$ cat src/rtl/sequential_divider.sv
// Unsigned restoring divider: one quotient bit per clock, MSB first.
// Handshake is start/ready in, a one-cycle done pulse out; divide-by-zero is flagged.
module sequential_divider #(
  parameter int W = 32
) (
  input  logic         clk_i,
  input  logic         reset_ni,
  input  logic         start_i,
  input  logic [W-1:0] dividend_i,
  input  logic [W-1:0] divisor_i,
  output logic         ready_o,
  output logic         done_o,
  output logic         div_by_zero_o,
  output logic [W-1:0] quotient_o,
  output logic [W-1:0] remainder_o
);

  localparam int CW = $clog2(W) + 1;

  typedef enum logic [1:0] {
    IDLE = 2'd0,
    OP   = 2'd1,
    DONE = 2'd2
  } state_t;

  state_t        state_r;
  state_t        state_s;
  logic [W-1:0]  dividend_r;
  logic [W-1:0]  divisor_r;
  logic [W-1:0]  quotient_r;
  logic [W-1:0]  remainder_r;
  logic [CW-1:0] count_r;
  logic          dbz_r;
  logic          ready_r;
  logic          done_r;
  logic [W:0]    shifted_s;
  logic [W:0]    trial_s;
  logic          fits_s;
  logic          last_iter_s;
  logic          divisor_zero_s;

  // Trial subtraction and iteration bookkeeping for the current OP step.
  always_comb begin
    shifted_s      = {remainder_r, dividend_r[W-1]};
    trial_s        = shifted_s - {1'b0, divisor_r};
    // remainder_r < divisor_r keeps shifted_s below 2*divisor, so bit W is a clean borrow flag
    fits_s         = ~trial_s[W];
    last_iter_s    = (count_r == CW'(W - 1));
    divisor_zero_s = (divisor_i == {W{1'b0}});
  end

  // Next-state logic.
  always_comb begin
    state_s = state_r;
    case (state_r)
      IDLE: begin
        if (start_i) begin
          if (divisor_zero_s) begin
            state_s = DONE;
          end else begin
            state_s = OP;
          end
        end else begin
          state_s = IDLE;
        end
      end
      OP: begin
        if (last_iter_s) begin
          state_s = DONE;
        end else begin
          state_s = OP;
        end
      end
      DONE:    state_s = IDLE;
      default: state_s = IDLE;
    endcase
  end

  // State register plus registered handshake outputs decoded from the next state.
  always_ff @(posedge clk_i or negedge reset_ni) begin
    if (!reset_ni) begin
      state_r <= IDLE;
      ready_r <= 1'b1;
      done_r  <= 1'b0;
    end else begin
      state_r <= state_s;
      ready_r <= (state_s == IDLE);
      done_r  <= (state_s == DONE);
    end
  end

  // Operand capture and the shift/subtract datapath.
  always_ff @(posedge clk_i or negedge reset_ni) begin
    if (!reset_ni) begin
      dividend_r  <= {W{1'b0}};
      divisor_r   <= {W{1'b0}};
      quotient_r  <= {W{1'b0}};
      remainder_r <= {W{1'b0}};
      count_r     <= {CW{1'b0}};
      dbz_r       <= 1'b0;
    end else begin
      case (state_r)
        IDLE: begin
          if (start_i) begin
            dividend_r <= dividend_i;
            divisor_r  <= divisor_i;
            count_r    <= {CW{1'b0}};
            if (divisor_zero_s) begin
              quotient_r  <= {W{1'b1}};
              remainder_r <= dividend_i;
              dbz_r       <= 1'b1;
            end else begin
              quotient_r  <= {W{1'b0}};
              remainder_r <= {W{1'b0}};
              dbz_r       <= 1'b0;
            end
          end
        end
        OP: begin
          remainder_r <= fits_s ? trial_s[W-1:0] : shifted_s[W-1:0];
          quotient_r  <= {quotient_r[W-2:0], fits_s};
          dividend_r  <= {dividend_r[W-2:0], 1'b0};
          count_r     <= count_r + CW'(1);
        end
        default: begin
          count_r <= count_r;
        end
      endcase
    end
  end

  assign ready_o       = ready_r;
  assign done_o        = done_r;
  assign div_by_zero_o = dbz_r;
  assign quotient_o    = quotient_r;
  assign remainder_o   = remainder_r;

endmodule

$ cat config.mk
export PLATFORM = asap7
export DESIGN_NAME = sequential_divider
export DESIGN_NICKNAME = d
export VERILOG_FILES = /design/src/rtl/sequential_divider.sv
export SDC_FILE = /design/constraint.sdc
export NUM_CORES = 1
export LEC_CHECK = 0
export BUFFER_PORTS_ARGS = -buffer_cell BUFx4_ASAP7_75t_R
export CAP_MARGIN = 20
export CORE_MARGIN = 2
export CORE_UTILIZATION = 55
export CORNER = TC
export CTS_CLUSTER_SIZE = 24
export DETAILED_ROUTE_END_ITERATION = 10
export PLACE_DENSITY_LB_ADDON = 0.12
export SLEW_MARGIN = 10
export SYNTH_ARGS = -nofsm -noshare
export SYNTH_HDL_FRONTEND = slang
export SYNTH_SLANG_ARGS = --single-unit
$ cat constraint.sdc
# times in ps, capacitances in fF
create_clock -name clk_i -period 520 [get_ports clk_i]
set_clock_uncertainty 10 [all_clocks]
set_input_delay 78 -clock clk_i [delete_from_list [all_inputs] [get_ports clk_i]]
set_output_delay 78 -clock clk_i [all_outputs]
set_load 10 [all_outputs]
$ cat asap7_excerpts/config.mk
# Some lines of asap7/config.mk
# A value set with ?= is a default, which the design's own settings replace.
export DONT_USE_CELLS          = *x1p*_ASAP7* *xp*_ASAP7*
export DONT_USE_CELLS          += SDF* ICG*
export PLACE_DENSITY ?= 0.60
export MIN_ROUTING_LAYER       ?= M2
export MIN_CLK_ROUTING_LAYER   ?= M4
export MAX_ROUTING_LAYER       ?= M7
$ cat asap7_excerpts/tech.lef
# Some lines of asap7/lef/asap7_tech_1x_201209.lef
LAYER M2
  TYPE ROUTING ;
  DIRECTION HORIZONTAL ;
  WIDTH 0.018 ;
  PITCH 0.045 0.036 ;
END M2
LAYER M3
  TYPE ROUTING ;
  DIRECTION VERTICAL ;
  PITCH 0.036 ;
  WIDTH 0.018 ;
END M3
LAYER M4
  TYPE ROUTING ;
  DIRECTION HORIZONTAL ;
  PITCH 0.048 ;
  WIDTH 0.024 ;
END M4
LAYER M5
  TYPE ROUTING ;
  DIRECTION VERTICAL ;
  PITCH 0.048 ;
  WIDTH 0.024 ;
END M5
LAYER M6
  TYPE ROUTING ;
  DIRECTION HORIZONTAL ;
  PITCH 0.064 ;
  WIDTH 0.032 ;
END M6
LAYER M7
  TYPE ROUTING ;
  DIRECTION VERTICAL ;
  PITCH 0.064 ;
  WIDTH 0.032 ;
  TYPE ROUTING ;
  DIRECTION VERTICAL ;
END M7
# Some lines of asap7/lef/asap7sc7p5t_28_R_1x_220121a.lef
SITE asap7sc7p5t
  CLASS CORE ;
  SIZE 0.054 BY 0.270 ;
END asap7sc7p5t
$ cat asap7_excerpts/setRC.tcl
# Some lines of asap7/setRC.tcl
# Resistance in kohm and capacitance in fF, per um of wire. Final timing uses extracted values instead.
set_layer_rc -layer M2 -resistance 4.62311E-02 -capacitance 1.84542E-01
set_layer_rc -layer M3 -resistance 3.63251E-02 -capacitance 1.53955E-01
set_layer_rc -layer M4 -resistance 2.03083E-02 -capacitance 1.89434E-01
set_layer_rc -layer M5 -resistance 1.93005E-02 -capacitance 1.71593E-01
set_layer_rc -layer M6 -resistance 1.18619E-02 -capacitance 1.76146E-01
set_layer_rc -layer M7 -resistance 1.25311E-02 -capacitance 1.47030E-01
set_wire_rc -signal -resistance 3.23151E-02 -capacitance 1.73323E-01
set_wire_rc -clock -resistance 5.13971E-02 -capacitance 1.44549E-01
$ cat asap7_excerpts/cells.lib
/* An excerpt, not the whole library; the values are those that the flow read. It holds, for a
   selection of cell families, the type with the most instances after synthesis of run 1. It also
   covers part of the worst setup path after layout of run 1. Delay tables are given for some arcs
   of that path, cut to the rows and columns near its slews and loads. Of an arc's conditions, only
   those that set its delay on the path are kept. Further tables are examples, with their first few
   index points only. Units and nominal conditions, the same in each file, are given once. Other
   cells, attributes and tables are omitted. */
/* asap7/lib/NLDM/asap7sc7p5t_AO_RVT_TT_nldm_211120.lib.gz */
library (asap7sc7p5t_AO_RVT_TT_nldm_211120) {
  delay_model : table_lookup;
  capacitive_load_unit (1,ff);
  leakage_power_unit : "1pW";
  time_unit : "1ps";
  voltage_unit : "1V";
  input_threshold_pct_fall : 50;
  input_threshold_pct_rise : 50;
  nom_temperature : 25;
  nom_voltage : 0.7;
  output_threshold_pct_fall : 50;
  output_threshold_pct_rise : 50;
  slew_lower_threshold_pct_fall : 10;
  slew_lower_threshold_pct_rise : 10;
  slew_upper_threshold_pct_fall : 90;
  slew_upper_threshold_pct_rise : 90;
  operating_conditions (PVT_0P7V_25C) {
    process : 1;
    temperature : 25;
    voltage : 0.7;
  }
  power_lut_template (power_template_7x7_x1) {
    variable_1 : input_transition_time;
    variable_2 : total_output_net_capacitance;
  }
  cell (AO21x1_ASAP7_75t_R) {
    area : 0.08748;
    leakage_power () {
      value : 121.333;
    }
    pin (Y) {
      direction : output;
      function : "(A1 * A2) + (B)";
      internal_power () {
        related_pin : "B";
        when : "(!A1 * !A2)";
        rise_power (power_template_7x7_x1) {
          index_1 ("5, 10");
          index_2 ("0.72, 1.44, 2.88");
          values ( \
            "0.101072, 0.105126, 0.108445", \
            "0.096912, 0.100737, 0.104178" \
          );
        }
      }
    }
    pin (A1) {
      direction : input;
      capacitance : 0.556025;
      rise_capacitance : 0.556025;
      fall_capacitance : 0.547479;
    }
    pin (A2) {
      direction : input;
      capacitance : 0.57002;
      rise_capacitance : 0.57002;
      fall_capacitance : 0.56961;
    }
    pin (B) {
      direction : input;
      capacitance : 0.570737;
      rise_capacitance : 0.56451;
      fall_capacitance : 0.570737;
    }
  }
}
/* asap7/lib/NLDM/asap7sc7p5t_INVBUF_RVT_TT_nldm_220122.lib.gz */
library (asap7sc7p5t_INVBUF_RVT_TT_nldm_211120) {
  lu_table_template (delay_template_7x7_x1) {
    variable_1 : input_net_transition;
    variable_2 : total_output_net_capacitance;
  }
  cell (INVx2_ASAP7_75t_R) {
    area : 0.05832;
    pin (Y) {
      direction : output;
      function : "!A";
      timing () {
        related_pin : "A";
        timing_sense : negative_unate;
        timing_type : combinational;
        cell_rise (delay_template_7x7_x1) {
          index_1 ("10, 20, 40, 80");
          index_2 ("1.44, 2.88, 5.76");
          values ( \
            "8.27935, 11.1874, 16.9408", \
            "11.0707, 14.8192, 20.7805", \
            "14.8689, 20.0835, 27.8112", \
            "20.0249, 27.2426, 38.1003" \
          );
        }
      }
    }
    pin (A) {
      direction : input;
      capacitance : 1.19281;
      rise_capacitance : 1.19281;
      fall_capacitance : 1.19161;
    }
  }
}
/* asap7/lib/NLDM/asap7sc7p5t_OA_RVT_TT_nldm_211120.lib.gz */
library (asap7sc7p5t_OA_RVT_TT_nldm_211120) {
  lu_table_template (delay_template_7x7_x1) {
    variable_1 : input_net_transition;
    variable_2 : total_output_net_capacitance;
  }
  cell (OA222x2_ASAP7_75t_R) {
    area : 0.17496;
    pin (Y) {
      direction : output;
      function : "(A1 * B1 * C1) + (A1 * B1 * C2) + (A1 * B2 * C1) + (A1 * B2 * C2) + (A2 * B1 * C1) + (A2 * B1 * C2) + (A2 * B2 * C1) + (A2 * B2 * C2)";
      timing () {
        related_pin : "B1";
        timing_sense : positive_unate;
        timing_type : combinational;
        when : "(!A1 * A2 * !B2 * !C1 * C2)";
        cell_rise (delay_template_7x7_x1) {
          index_1 ("5, 10");
          index_2 ("1.44, 2.88");
          values ( \
            "33.2935, 37.712", \
            "34.5155, 38.9252" \
          );
        }
      }
    }
    pin (A1) {
      direction : input;
      capacitance : 0.589071;
      rise_capacitance : 0.588953;
      fall_capacitance : 0.589071;
    }
    pin (A2) {
      direction : input;
      capacitance : 0.54543;
      rise_capacitance : 0.538624;
      fall_capacitance : 0.54543;
    }
    pin (B1) {
      direction : input;
      capacitance : 0.544597;
      rise_capacitance : 0.544597;
      fall_capacitance : 0.538149;
    }
    pin (B2) {
      direction : input;
      capacitance : 0.498912;
      rise_capacitance : 0.497985;
      fall_capacitance : 0.498912;
    }
    pin (C1) {
      direction : input;
      capacitance : 0.548482;
      rise_capacitance : 0.548482;
      fall_capacitance : 0.541228;
    }
    pin (C2) {
      direction : input;
      capacitance : 0.515187;
      rise_capacitance : 0.515187;
      fall_capacitance : 0.514814;
    }
  }
}
/* asap7/lib/NLDM/asap7sc7p5t_SEQ_RVT_TT_nldm_220123.lib */
library (asap7sc7p5t_SEQ_RVT_TT_nldm_220123) {
  power_lut_template (passive_power_template_7x1) {
    variable_1 : input_transition_time;
  }
  cell (DFFASRHQNx1_ASAP7_75t_R) {
    area : 0.37908;
    leakage_power () {
      value : 288.555;
    }
    pin (QN) {
      direction : output;
      function : "IQN";
    }
    pin (CLK) {
      direction : input;
      capacitance : 0.462899;
      rise_capacitance : 0.462899;
      fall_capacitance : 0.461096;
      internal_power () {
        when : "(!D * !RESETN * !SETN * !QN)";
        rise_power (passive_power_template_7x1) {
          index_1 ("5, 10");
          values ( \
            "0.267014, 0.264108" \
          );
        }
      }
    }
    pin (D) {
      direction : input;
      capacitance : 0.561679;
      rise_capacitance : 0.561679;
      fall_capacitance : 0.558755;
    }
    pin (RESETN) {
      direction : input;
      capacitance : 0.73979;
      rise_capacitance : 0.73979;
      fall_capacitance : 0.737324;
    }
    pin (SETN) {
      direction : input;
      capacitance : 1.07945;
      rise_capacitance : 1.07724;
      fall_capacitance : 1.07945;
    }
    ff (IQN,IQNN) {
      clear : "!SETN";
      clocked_on : "CLK";
      next_state : "!D";
      preset : "!RESETN";
    }
  }
}
/* asap7/lib/NLDM/asap7sc7p5t_SIMPLE_RVT_TT_nldm_211120.lib.gz */
library (asap7sc7p5t_SIMPLE_RVT_TT_nldm_211120) {
  lu_table_template (delay_template_7x7_x1) {
    variable_1 : input_net_transition;
    variable_2 : total_output_net_capacitance;
  }
  cell (AND2x2_ASAP7_75t_R) {
    area : 0.08748;
    leakage_power () {
      value : 149.786;
    }
    pin (Y) {
      direction : output;
      function : "(A * B)";
      timing () {
        related_pin : "A";
        timing_sense : positive_unate;
        timing_type : combinational;
        cell_fall (delay_template_7x7_x1) {
          index_1 ("20, 40");
          index_2 ("1.44, 2.88");
          values ( \
            "25.4196, 28.5315", \
            "32.0602, 35.2617" \
          );
        }
      }
    }
    pin (A) {
      direction : input;
      capacitance : 0.483326;
      rise_capacitance : 0.483326;
      fall_capacitance : 0.470103;
    }
    pin (B) {
      direction : input;
      capacitance : 0.526322;
      rise_capacitance : 0.526025;
      fall_capacitance : 0.526322;
    }
  }
  cell (MAJx2_ASAP7_75t_R) {
    area : 0.13122;
    pin (Y) {
      direction : output;
      function : "(A * B) + (A * C) + (B * C)";
      timing () {
        related_pin : "A";
        timing_sense : positive_unate;
        timing_type : combinational;
        when : "(B * !C)";
        cell_fall (delay_template_7x7_x1) {
          index_1 ("20, 40");
          index_2 ("1.44, 2.88");
          values ( \
            "30.4606, 34.0096", \
            "36.6689, 40.2145" \
          );
        }
      }
    }
    pin (A) {
      direction : input;
      capacitance : 0.597618;
      rise_capacitance : 0.597254;
      fall_capacitance : 0.597618;
    }
    pin (B) {
      direction : input;
      capacitance : 1.12771;
      rise_capacitance : 1.11877;
      fall_capacitance : 1.12771;
    }
    pin (C) {
      direction : input;
      capacitance : 0.95901;
      rise_capacitance : 0.95901;
      fall_capacitance : 0.958178;
    }
  }
  cell (XNOR2x2_ASAP7_75t_R) {
    area : 0.16038;
    pin (Y) {
      direction : output;
      function : "(A * B) + (!A * !B)";
      timing () {
        related_pin : "B";
        timing_sense : negative_unate;
        timing_type : combinational;
        when : "!A";
        cell_rise (delay_template_7x7_x1) {
          index_1 ("5, 10, 20");
          index_2 ("1.44, 2.88");
          values ( \
            "28.2009, 31.5034", \
            "29.7374, 33.0178", \
            "32.7222, 36.0274" \
          );
        }
      }
    }
    pin (A) {
      direction : input;
      capacitance : 0.972655;
      rise_capacitance : 0.968393;
      fall_capacitance : 0.972655;
    }
    pin (B) {
      direction : input;
      capacitance : 0.940348;
      rise_capacitance : 0.940348;
      fall_capacitance : 0.83577;
    }
  }
}
# Yosys cells after proc, flatten, opt, wreduce, memory -nomap -nowiden
# Cells that the tools add are included.
# word_totals
reg_bits	139
output_inout_bits	67
word_cells	38
# op_classes
n_addsub	2
eq_ne	4
n_mux	16
n_bitwise	1
n_reduce_logical	6
# op_table
operator	n
32-bit two-way mux	6
32-bit one-hot mux with 2 select lines	3
33-bit by 32-bit subtractor with 33-bit output	1
32-bit logical NOT	1
6-bit one-hot mux with 2 select lines	1
6-bit by 1-bit adder with 6-bit output, second input constant	1
6-bit by 5-bit equality test with 1-bit output, second input constant	1
2-bit two-way mux	3
6-bit two-way mux	1
2-bit logical NOT	2
2-bit one-hot mux with 2 select lines	1
2-bit AND reduction	2
2-bit by 1-bit equality test with 1-bit output, second input constant	1
2-bit equality test, second input constant	1
2-bit inequality test, second input constant	1
2-bit nonzero test	1
1-bit two-way mux	1
1-bit inverter	1

# Depth between registers and ports, before layout
# Gate-level depths: netlist of run 1.
# depth
ltp_word	5
ltp_mapped	15
ltp_nobuf	13

# Worst setup path before layout of run 1
# OpenSTA, ideal clock, no wires.
# synth_timing
path_kind	reg2reg
from	register divisor_r[0]
to	register remainder_r[23], in the netlist remainder_o[23]
arrival_time_ps	447.4
required_time_ps	487.5
slack_ps	40.1
stages_incl_launch_ff	15
cell_sequence	DFFASRHQNx1 -> INVx1 -> AND2x2 -> FAx1 -> MAJx2 -> OA211x2 -> AO32x2 -> AO21x2 -> AND3x2 -> AO21x1 -> XNOR2x1 -> BUFx6f -> AND2x2 -> XNOR2x1 -> OA222x2
# synth_via
elab_chain_cells	3
# synth_lines
element	line_no	source
start, declared	29	logic [W-1:0] divisor_r;
start signal, assigned	96	divisor_r <= {W{1'b0}};
start signal, assigned	106	divisor_r <= divisor_i;
33-bit by 32-bit subtractor with 33-bit output	45	trial_s = shifted_s - {1'b0, divisor_r};
32-bit two-way mux	120	remainder_r <= fits_s ? trial_s[W-1:0] : shifted_s[W-1:0];
32-bit one-hot mux with 2 select lines	102	case (state_r)
end signal, assigned	98	remainder_r <= {W{1'b0}};
end signal, assigned	110	remainder_r <= dividend_i;
end signal, assigned	120	
end, declared	31	logic [W-1:0] remainder_r;
# No other way between the ends.
# A chain may end at the register's enable or synchronous reset.

# Worst setup path in the final report of run 1
# layout_timing
from	register divisor_r[0]
to	register remainder_r[10], in the netlist remainder_o[10]
# Same word-level chain as after synthesis.

# Use of the excerpt's cells after synthesis of run 1
# synth_cell_usage
cell_type	n	area_um2
DFFASRHQNx1	138	52.313
AO21x1	107	9.360
AND2x2	87	7.611
XNOR2x2	47	7.538
INVx2	15	0.875
MAJx2	14	1.837
OA222x2	7	1.225
other types (36)	501	50.418
total	916	131.176

# Slew, load and delay along the final worst setup path of run 1
# Loads are pin plus wire capacitance. Wire resistance can move a delay away from a plain table lookup.
# layout_path_start
path_kind	reg2reg
launch_clk_at_ps	85.4
# layout_arcs
cell_type	arc	edge_in_out	input_wire_delay_ps	input_slew_ps	fanout	output_load_fF	arc_delay_ps	t_out_ps
DFFASRHQNx1	CLK -> QN	rise -> fall	0.0	16.6	2	2.04	65.8	151.2
INVx2	A -> Y	fall -> rise	0.2	32.7	4	2.89	18.1	169.5
AND2x2	B -> Y	rise -> rise	0.2	21.0	1	1.62	24.7	194.4
FAx1	CI -> CON	rise -> fall	0.2	13.2	2	1.35	20.5	215.0
MAJx2	A -> Y	fall -> fall	0.1	34.0	2	1.64	35.2	250.3
OA211x2	A2 -> Y	fall -> fall	0.1	13.7	2	1.17	33.2	283.7
AO32x2	A2 -> Y	fall -> fall	0.1	14.3	4	3.74	43.3	327.1
AO21x2	A1 -> Y	fall -> fall	0.5	23.1	3	2.80	33.0	360.6
AND3x2	B -> Y	fall -> fall	0.6	16.5	2	1.84	21.9	383.1
AO21x1	A2 -> Y	fall -> fall	0.2	10.5	1	1.56	23.9	407.2
XNOR2x1	B -> Y	fall -> fall	0.1	15.5	3	2.82	27.7	434.9
BUFx6f	A -> Y	fall -> fall	0.2	25.6	22	16.76	28.2	463.4
AND2x2	A -> Y	fall -> fall	5.8	32.8	1	0.91	28.5	497.7
XNOR2x2	B -> Y	fall -> rise	0.1	8.7	1	0.58	27.4	525.1
OA222x2	B1 -> Y	rise -> rise	0.0	9.4	1	0.60	31.8	557.0
# layout_path_end
arrival_time_ps	557.0
required_time_ps	573.4
slack_ps	16.4

==> flow_metrics.py, run 1 <==
metrics = {
    "run_status": {
        "status": "complete, no violations",
    },
    "sta": {
        "drv_slew": 0,
        "fin_crit_ps": 503.6,
        "period_share": 0.9685,
        "fin_tns_setup_ps": 0,
        "max_freq_ghz": 1.986,
        "final-setup-viol-count": 0,
        "hold_viol_final": 0,
        "worst_slew_pin_slew_ps": 255.4,
        "relSlewSlack": 0.2020,
        "rsz0062_at_grt": "no",
    },
    "worst_setup_path": {
        "path_delay_family": "compound AO/OA/AOI/OAI gates",
        "crit_arrival_ps": 557,
        "crit_top_cell": "AND2x2",
        "cpPeakStageDelay_ps": 66,
        "critPathLaunchType": "register",
        "path_cells": "INVx2, AND2x2, FAx1, MAJx2, OA211x2, AO32x2, AO21x2, AND3x2, AO21x1, XNOR2x1, BUFx6f, AND2x2, XNOR2x2, OA222x2",
        "crit_slowest_cell": "DFFASRHQNx1",
        "cp.buffers_inverters": 2,
        "worstPathRequired_ps": 573,
        "endpoint_kind": "register",
        "crit_type": "register to register",
        "path_max_fanout": 22,
    },
    "global_route": {
        "grt_pass1_wl_um": 4801,
        "first_global_vias": 8688,
        "grt_max_degree": 92,
        "overflow": 0,
        "track_usage": 0.09736,
    },
    "clock_tree": {
        "cts_made_buffers": 17,
        "cts_tree": "done",
        "clockBufferDepth": 2,
        "root_buffer": "BUFx4",
        "clock_latency_ps": 88,
        "h-tree-depth": 4,
        "clkTransAtPathRegs_ps": 17,
        "cts_num_sinks": 138,
    },
    "yosys": {
        "synthTopCellsByCount": "138 x DFFASRHQNx1, 107 x AO21x1, 87 x AND2x2",
        "synth_warnings": 1,
        "synthCells": 916,
        "yosysUniqueCellTypes": 43,
        "netlist_area_um2": 131.2,
        "synth_top_area_frac": 0.3988,
        "yosys.area.top_type": "DFFASRHQNx1",
        "synth_top_cells_by_area": "DFFASRHQNx1 40%, AO21x1 7.1%, OA211x2 6.0%, AND2x2 5.8%, XNOR2x2 5.7%",
        "synth_most_common_cell": "DFFASRHQNx1",
        "ys_seq_area_frac": 0.3988,
        "synth_flop_cell": "DFFASRHQNx1",
        "synth_seq_cells": 138,
        "synth_async_sr_flop_share": 1.000,
        "synth.avg_cell_area_um2": 0.1432,
    },
    "pwr": {
        "power_frac_seq": 0.228,
        "ir_drop_uv": 6994,
        "power_switching_mw": 1.323,
        "switching_share": 0.4344,
        "p_comb_frac": 0.674,
        "power_leakage_nw": 113.8,
        "finalPower_mw": 3.046,
        "power_density_nw_per_um2": 19360,
        "p_int_mw": 1.723,
        "p_clk_frac": 0.098,
    },
    "floorplanning": {
        "die_h_um": 19.44,
        "core_area_um2": 232.7,
        "rows": 56,
        "dieArea_um2": 378.0,
        "start_util": 0.5637,
        "die_w_um": 19.44,
        "ios": 134,
    },
    "routing": {
        "first_pass_iters": 4,
        "final_antenna_net_count": 0,
        "drt_iter0_markers": 344,
        "post_drt_via_cell_ratio": 7.685,
        "routedWlPerCell_um": 2.389,
        "via_count": 9967,
        "drc": 0,
        "drt_wl_total_um": 3098,
    },
    "worst_hold_path": {
        "hold_class": "input pin to async pin",
    },
    "layout": {
        "final_nets": 1240,
        "drive_gt1_frac": 0.3932,
        "diodes": 0,
        "postLayoutCoreUtil": 0.6763,
        "area_growth_pct": 19.96,
    },
    "place": {
        "place_congestion": 0.5970,
        "dp.final_hpwl_um": 2322,
        "io_buffer_count": 133,
    },
    "job": {
        "maxCapViolCount": 0,
    },
}
sequential cells by signal, indices dropped and copies added, names as in the netlist:
name and flops:
quotient_o 32, done_o 1, dividend_r 32, ready_o 1, count_r 6, remainder_o 32, divisor_r 32, state_r 1
div_by_zero_o 1
path summary, 6_finish.rpt:
kind	startpoint	endpoint	slack, ps	depth (start not counted)
min in group clk_i	divisor_i[4]	divisor_r[4]$_DFFE_PN0P_	8	2
max	divisor_r[0]$_DFFE_PN0P_	remainder_o[10]$_DFFE_PN0P_	16	14
min reg2reg	dividend_r[26]$_DFFE_PN0P_	dividend_r[27]$_DFFE_PN0P_	41	1
max reg2reg	divisor_r[0]$_DFFE_PN0P_	remainder_o[10]$_DFFE_PN0P_	16	14
max in group asynchronous	reset_ni	remainder_o[18]$_DFFE_PN0P_	322	3
min	reset_ni	quotient_o[11]$_DFFE_PN0P_	6	2
repair_timing:
action,CTS,global route
resized for setup,0,1
endpoints found under the setup margin,0,1
hold endpoints to repair,0,2
hold buffers,0,1
setup buffers,0,1
logic make-up after synthesis:
group,Yosys count,synth area share
AO/OA/AOI/OAI,307,0.2666
XOR/XNOR,77,0.09648
buffers and inverters,145,0.06480
AND/OR/NAND/NOR,233,0.1574
other,1,0.0003334
adder cells (fa/ha/maj),15,0.01556
flip-flops,138,0.3988
area by class of cell:
cell class	count	area, um2
Multi-Input combinational cell	632	70.32
Tap cell	112	3.266
Tie cell	138	6.036
Inverter	94	4.418
Timing Repair Buffer	151	15.54
Clock buffer	18	3.441
Clock inverter	14	2.027
Fill cell	1242	75.33
Sequential cell	138	52.31
placed cells by master, fill, tap and decap left out, types with 14 or more instances in the layout:
cell	n
DFFASRHQNx1	138
INVx1	76
OA21x2	14
NAND2x1	52
AND2x2	87
AOI21x1	32
OAI21x1	15
XNOR2x2	47
MAJx2	14
AND3x1	20
OA211x2	67
NOR2x1	33
BUFx4	134
BUFx10	16
TIEHIx1	138
INVx2	16
AO21x1	107
XNOR2x1	21
AO221x1	41
power by group through the flow:
stage          registers (mW)  clock network [mW]  logic (mW)
6_report                0.694               0.299        2.05
5_1_grt                 0.705               0.312        2.13
4_1_cts                 0.694               0.301        2.05
3_5_place_dp            0.700                   0        2.04
3_3_place_gp            0.698                   0        2.03
2_1_floorplan           0.677                   0        1.79
layer usage:
| layer | GRT usage | wire (um) |
|---|---|---|
| M2 | 0.2391 | 1092 |
| M3 | 0.1767 | 1416 |
| M4 | 0.03484 | 456 |
| M5 | 0.02922 | 132 |
| M6 | 0 | 0 |
| M7 | 0 | 0 |
per-stage QoR:
| step | hold WS, ps | cells | cell area (um2) | worst slack, ps |
|---|---|---|---|---|
| floorplan | 41.33 | 1053 | 137.2 | 40.08 |
| global route | 3.821 | 1297 | 157.4 | 4.557 |
| global placement | 45.44 | 1263 | 151.7 | 22.68 |
| CTS | 8.820 | 1295 | 157.2 | 13.77 |
| finish | 6.110 | 1297 | 157.4 | 16.39 |
| detailed placement | 46.74 | 1263 | 151.7 | 18.48 |
Note: power is estimated with default switching activity, not from simulation.
==> run 2: changes to the inputs <==
Settings changed: CORE_ASPECT_RATIO from default to 1.2, REMOVE_ABC_BUFFERS from default to 1.
==> run 2 against run 1 <==
Effect of this change:
- global-route usage shrank 0.067 points
- routed wire length shrank 0.52%
- sequential share of layout area shrank 0.13 points
- core utilization fell by 0.42 points
- clock power up 5%
- first-iteration DRC count grew 22%
- sequential cell count unchanged
- sequential power is essentially flat
- design area increased by 0.38%
- worst setup slack better by 3.0 ps
- worst hold slack better by 3.6 ps
- critical endpoint is now remainder_o[9]$_DFFE_PN0P_
- largest cell class unchanged
- largest power group unchanged
==> flow_metrics.py, run 2 (synthesis results as in run 1) <==
metrics = {
    "routing": {
        "drt_iter0_markers": 420,
        "routedWlPerCell_um": 2.349,
        "drt_wl_total_um": 3082,
        "drc": 0,
        "via_count": 9870,
        "first_pass_iters": 5,
        "final_antenna_net_count": 0,
        "post_drt_via_cell_ratio": 7.523,
    },
    "sta": {
        "fin_crit_ps": 500.6,
        "relSlewSlack": 0.2138,
        "hold_viol_final": 0,
        "rsz0062_at_grt": "no",
        "fin_tns_setup_ps": 0,
        "worst_slew_pin_slew_ps": 251.6,
        "final-setup-viol-count": 0,
        "drv_slew": 0,
        "period_share": 0.9627,
        "max_freq_ghz": 1.998,
    },
    "clock_tree": {
        "clock_latency_ps": 88,
        "cts_num_sinks": 138,
        "h-tree-depth": 4,
        "root_buffer": "BUFx4",
        "cts_tree": "done",
        "clkTransAtPathRegs_ps": 16,
        "cts_made_buffers": 17,
        "clockBufferDepth": 2,
    },
    "place": {
        "dp_cells": 1276,
        "place_area_um2": 152.2,
        "dp.final_hpwl_um": 2256,
        "io_buffer_count": 133,
        "place_congestion": 0.5999,
    },
    "worst_hold_path": {
        "hold_class": "input pin to register",
        "hp-start": "divisor_i[2]",
    },
    "global_route": {
        "grt_max_degree": 130,
        "overflow": 0,
        "track_usage": 0.09668,
        "grt_pass1_wl_um": 4702,
        "first_global_vias": 8820,
    },
    "pwr": {
        "power_leakage_nw": 114.8,
        "power_density_nw_per_um2": 19590,
        "finalPower_mw": 3.094,
        "ir_drop_uv": 6379,
    },
    "layout": {
        "drive_gt1_frac": 0.3948,
        "final_nets": 1243,
        "diodes": 0,
        "area_growth_pct": 20.42,
        "final_cell_mix": "138 x DFFASRHQNx1, 138 x TIEHIx1, 134 x BUFx4",
        "postLayoutCoreUtil": 0.6721,
        "n_fill_cell": 1310,
        "stdcell_count": 1312,
        "regArea_um2": 52.31,
        "multi_input_area_um2": 70.32,
        "final_area_um2": 158.0,
    },
    "worst_setup_path": {
        "endpoint_kind": "register",
        "path_max_fanout": 12,
        "r2r-start": "divisor_r[0]$_DFFE_PN0P_",
        "critPathLaunchType": "register",
        "crit_arrival_ps": 556,
        "crit_type": "register to register",
        "r2r_setup_slack_ps": 19,
        "setup.worst_path.start": "divisor_r[0]$_DFFE_PN0P_",
        "worstPathRequired_ps": 576,
    },
    "floorplanning": {
        "dieArea_um2": 378.5,
        "start_util": 0.5581,
        "core_area_um2": 235.0,
        "ios": 134,
        "die_w_um": 18.10,
        "rows": 62,
        "die_h_um": 20.92,
    },
    "job": {
        "maxCapViolCount": 0,
    },
    "run_status": {
        "status": "complete, no violations",
    },
}
run 2: cell types whose count changed in the layout (fill, tap and decap cells not counted):
| cell | previous run | this run |
|---|---|---|
| CKINVDCx5p33 | 2 | 1 |
| BUFx8 | 0 | 2 |
| CKINVDCx6p67 | 1 | 0 |
| INVx3 | 5 | 2 |
| INVx4 | 3 | 4 |
| BUFx10 | 16 | 18 |
| INVx6 | 4 | 2 |
| BUFx3 | 10 | 12 |
| BUFx6f | 7 | 8 |
| INVx5 | 1 | 3 |
run 2: layer usage:
metal,vias to the layer above,wire length (um),GRT usage
M6,0,0,0
M3,747,1581,0.2016
M1,3549,-,-
M4,117,355,0.02986
M5,0,120,0.02710
M7,-,0,0
M2,5457,1026,0.2125
run 2: power by group:
group | internal, mW | switching (mW) | total (mW)
Sequential | 0.534 | 0.158 | 0.692
Clock | 0.176 | 0.139 | 0.315
Combinational | 1.05 | 1.03 | 2.09
run 2: cell type report:
type	count	share of cell area
multi-input cells	632	0.4452
flip-flops and latches	138	0.3312
repair buffers	154	0.1004
tie cells	138	0.03821
inverters	94	0.02797
clock buffers	22	0.02658
well taps	124	0.02289
clock inverters	10	0.007569
run 2: worst paths after layout:
kind	to	cells past startpoint
max	remainder_o[9]$_DFFE_PN0P_	15
min	divisor_r[2]$_DFFE_PN0P_	2
max reg2reg	remainder_o[9]$_DFFE_PN0P_	15
min reg2reg	dividend_r[11]$_DFFE_PN0P_	1
max in group asynchronous	quotient_o[7]$_DFFE_PN0P_	2
min in group asynchronous	divisor_r[24]$_DFFE_PN0P_	1
run 2: critical path: stages (launching register included):
cell and delay [ps]:
DFFASRHQNx1 65, INVx2 17, AND2x2 25, FAx1 21
MAJx2 36, OA211x2 33, AO32x2 44, AO21x2 33
AND3x2 22, AO21x1 24, XNOR2x1 27, BUFx6f 28
BUFx6f 23, AND2x2 23, XNOR2x1 21, AO21x1 21
run 2: timing repair:
action	in CTS	in global routing
setup endpoints to repair	0	12
setup buffers	0	2
hold buffers	0	0
resized for setup	0	2
run 2: per-stage QoR:
step,hold WS [ps],setup slack [ps]
6_report,9.759,19.39
5_1_grt,2.246,2.928
4_1_cts,5.450,3.700
3_5_place_dp,47.10,9.930
3_3_place_gp,45.41,18.53
2_1_floorplan,41.33,-260.8
==> run 3: changes to the inputs <==
Settings changed: ABC_AREA from default to 1, SLEW_MARGIN 10 to 40.
==> run 3 against run 2 <==
Effect of this change:
- die area grew 14%
- maximum frequency grew 15%
- sequential cell count unchanged
- cell count grew 19%
- core utilization decreased by 2.1 points
- worst setup slack gained 64 ps
- critical path depth shrank 1
- critical endpoint is now remainder_o[14]$_DFFE_PN0P_
- register-to-register slack gained 64 ps
- design area up 13%
- largest cell class unchanged
- count of clock-buffer cells in the layout is 3 lower
- synthesized cell count up 28%
- area after synthesis rose by 17%
==> flow_metrics.py, run 3 <==
metrics = {
    "sta": {
        "rsz0062_at_grt": "no",
        "fin_crit_ps": 436.4,
        "worst_slew_pin_slew_ps": 150.8,
        "drv_slew": 0,
        "period_share": 0.8392,
        "final-setup-viol-count": 0,
        "setup_slack_ps": 83.61,
        "relSlewSlack": 0.5289,
        "hold_viol_final": 0,
        "max_freq_ghz": 2.292,
    },
    "layout": {
        "final_area_um2": 178.8,
        "final_nets": 1484,
        "area_growth_pct": 16.25,
        "diodes": 0,
        "final_cell_mix": "162 x INVx1, 154 x NAND2x1, 140 x NOR2x1",
        "final_common_cell": "INVx1",
        "drive_gt1_frac": 0.2694,
    },
    "worst_setup_path": {
        "endpoint_kind": "register",
        "critPathLaunchType": "register",
        "reg2reg_depth": 14,
        "path_cells": "INVx1, NOR2x1, FAx1, OAI21x1, AOI21x1, NAND2x1, AOI21x1, OAI21x1, NAND3x2, NAND2x2, BUFx6f, NAND2x2, NAND2x1, AOI21x1",
        "r2r_setup_slack_ps": 84,
        "cpPeakStageDelay_ps": 69,
        "worstPathRequired_ps": 575,
        "crit_slowest_cell": "DFFASRHQNx1",
        "crit_arrival_ps": 491,
        "crit_type": "register to register",
        "path_max_fanout": 33,
        "reg2reg_to": "remainder_o[14]$_DFFE_PN0P_",
        "crit_top_cell": "AOI21x1",
        "r2r-start": "dividend_r[31]$_DFFE_PN0P_",
    },
    "clock_tree": {
        "cts_tree": "done",
        "cts_num_sinks": 138,
        "h-tree-depth": 4,
        "clockBufferDepth": 2,
        "cts_made_buffers": 17,
        "postCtsSetupRepairBufs": 0,
        "clock_latency_ps": 87,
        "root_buffer": "BUFx4",
        "clkTransAtPathRegs_ps": 19,
    },
    "floorplanning": {
        "core_area_um2": 274.5,
        "ios": 134,
        "die_w_um": 19.26,
        "dieArea_um2": 429.9,
        "start_util": 0.5602,
        "rows": 67,
        "die_h_um": 22.32,
    },
    "yosys": {
        "synth_seq_cells": 138,
        "synth_async_sr_flop_share": 1.000,
        "ys_seq_area_frac": 0.3402,
        "synth_top_cells_by_area": "DFFASRHQNx1 34%, NAND2x1 8.8%, AOI21x1 8.3%, NOR2x1 8.0%, AO221x1 5.8%",
        "synthCells": 1175,
        "yosys.area.top_type": "DFFASRHQNx1",
        "yosysUniqueCellTypes": 39,
        "synth_flop_cell": "DFFASRHQNx1",
        "synth_top_area_frac": 0.3402,
        "synth_warnings": 1,
        "synthTopCellsByCount": "163 x INVx1, 154 x NAND2x1, 140 x NOR2x1",
        "netlist_area_um2": 153.8,
        "synth_most_common_cell": "INVx1",
        "synth.avg_cell_area_um2": 0.1309,
    },
    "routing": {
        "first_pass_iters": 5,
        "drt_wl_total_um": 3228,
        "route.m4.wl_um": 338,
        "via_count": 10590,
        "wl_m3_um": 1664,
        "m2Wirelength_um": 1118,
        "final_antenna_net_count": 0,
        "routedWlPerCell_um": 2.065,
        "drc": 0,
        "highest_layer": "M5",
        "post_drt_via_cell_ratio": 6.777,
        "drt_iter0_markers": 285,
    },
    "global_route": {
        "track_usage": 0.09163,
        "grt_max_degree": 130,
        "first_global_vias": 9970,
        "overflow": 0,
        "grt_pass1_wl_um": 5116,
    },
    "place": {
        "dp_slack_ps": 91.14,
        "place_congestion": 0.5885,
        "place_area_um2": 172.3,
        "dp.final_hpwl_um": 2480,
        "io_buffer_count": 133,
    },
    "worst_hold_path": {
        "hold_class": "input pin to async pin",
    },
    "job": {
        "maxCapViolCount": 0,
    },
    "run_status": {
        "status": "complete, no violations",
    },
}
-- run 3: cell types whose count changed after synthesis, sizes merged, moves of 42 or more --
cell	previous run	this run
NAND2	52	177
AO21	108	50
XNOR2	68	26
INV	94	184
OAI21	15	60
AOI21	32	109
OA211	67	0
NOR2	33	150
-- run 3: layout make-up --
type | count | area, um2
clock inverter | 13 | 1.997
tie | 138 | 6.036
multi-input combinational | 789 | 86.63
tap | 134 | 3.907
clock buffer | 19 | 3.616
timing repair buffer | 148 | 15.86
fill | 1559 | 95.73
inverter | 184 | 8.398
sequential | 138 | 52.31
-- run 3: critical path: cells and delay by family (launching register included) --
kind | cells | cell delay, ps
buf+inv | 2 | 59
compound gates | 5 | 102
flops | 1 | 69
fa+ha+maj | 1 | 46
simple gates | 6 | 107
-- run 3: cell families after synthesis --
| logic type | share of synthesized area |
|---|---|
| buffers and inverters | 0.09614 |
| flip-flops | 0.3402 |
| AND/OR/NAND/NOR | 0.2375 |
| XOR/XNOR | 0.07452 |
| other | 0.0002844 |
| AO/OA/AOI/OAI | 0.2492 |
| adder cells (fa/ha/maj) | 0.002181 |
-- run 3: metal layers --
| metal | vias up | GRT usage |
|---|---|---|
| M4 | 98 | 0.03668 |
| M2 | 5815 | 0.1920 |
| M6 | 0 | 0 |
| M1 | 4113 | - |
| M3 | 567 | 0.1932 |
| M5 | 0 | 0.02329 |
| M7 | - | 0 |
-- run 3: worst max-delay path by stage --
stage | from | end | slack, ps | cells past startpoint
4_1_cts | dividend_r[31]$_DFFE_PN0P_ | remainder_o[18]$_DFFE_PN0P_ | 89 | 14
5_1_grt | dividend_r[31]$_DFFE_PN0P_ | remainder_o[4]$_DFFE_PN0P_ | 64 | 14
2_1_floorplan | start_i | remainder_o[10]$_DFFE_PN0P_ | -600 | 5
3_3_place_gp | dividend_r[31]$_DFFE_PN0P_ | remainder_o[31]$_DFFE_PN0P_ | 98 | 14
6_report | dividend_r[31]$_DFFE_PN0P_ | remainder_o[14]$_DFFE_PN0P_ | 84 | 14
3_5_place_dp | dividend_r[31]$_DFFE_PN0P_ | remainder_o[14]$_DFFE_PN0P_ | 91 | 14
-- run 3: through the flow --
stage | setup TNS, ps | instances | utilization | hold WS (ps)
floorplan | -46019 | 1249 | - | 41.33
global placement | 0 | 1528 | 0.6278 | 59.05
detailed placement | 0 | 1528 | 0.6278 | 59.94
CTS | 0 | 1561 | 0.6485 | 5.926
global route | 0 | 1563 | 0.6512 | 3.281
finish | 0 | 1563 | 0.6512 | 7.639
-- run 3: what timing repair did --
| action | 4_1_cts | 5_1_grt |
|---|---|---|
| resized for setup | 0 | 0 |
| hold endpoints to repair | 8 | 0 |
| hold buffers | 1 | 0 |
Power of run 3 is not shown: default switching activity piles up to over one toggle a cycle in this logic, so the estimate is an artifact.
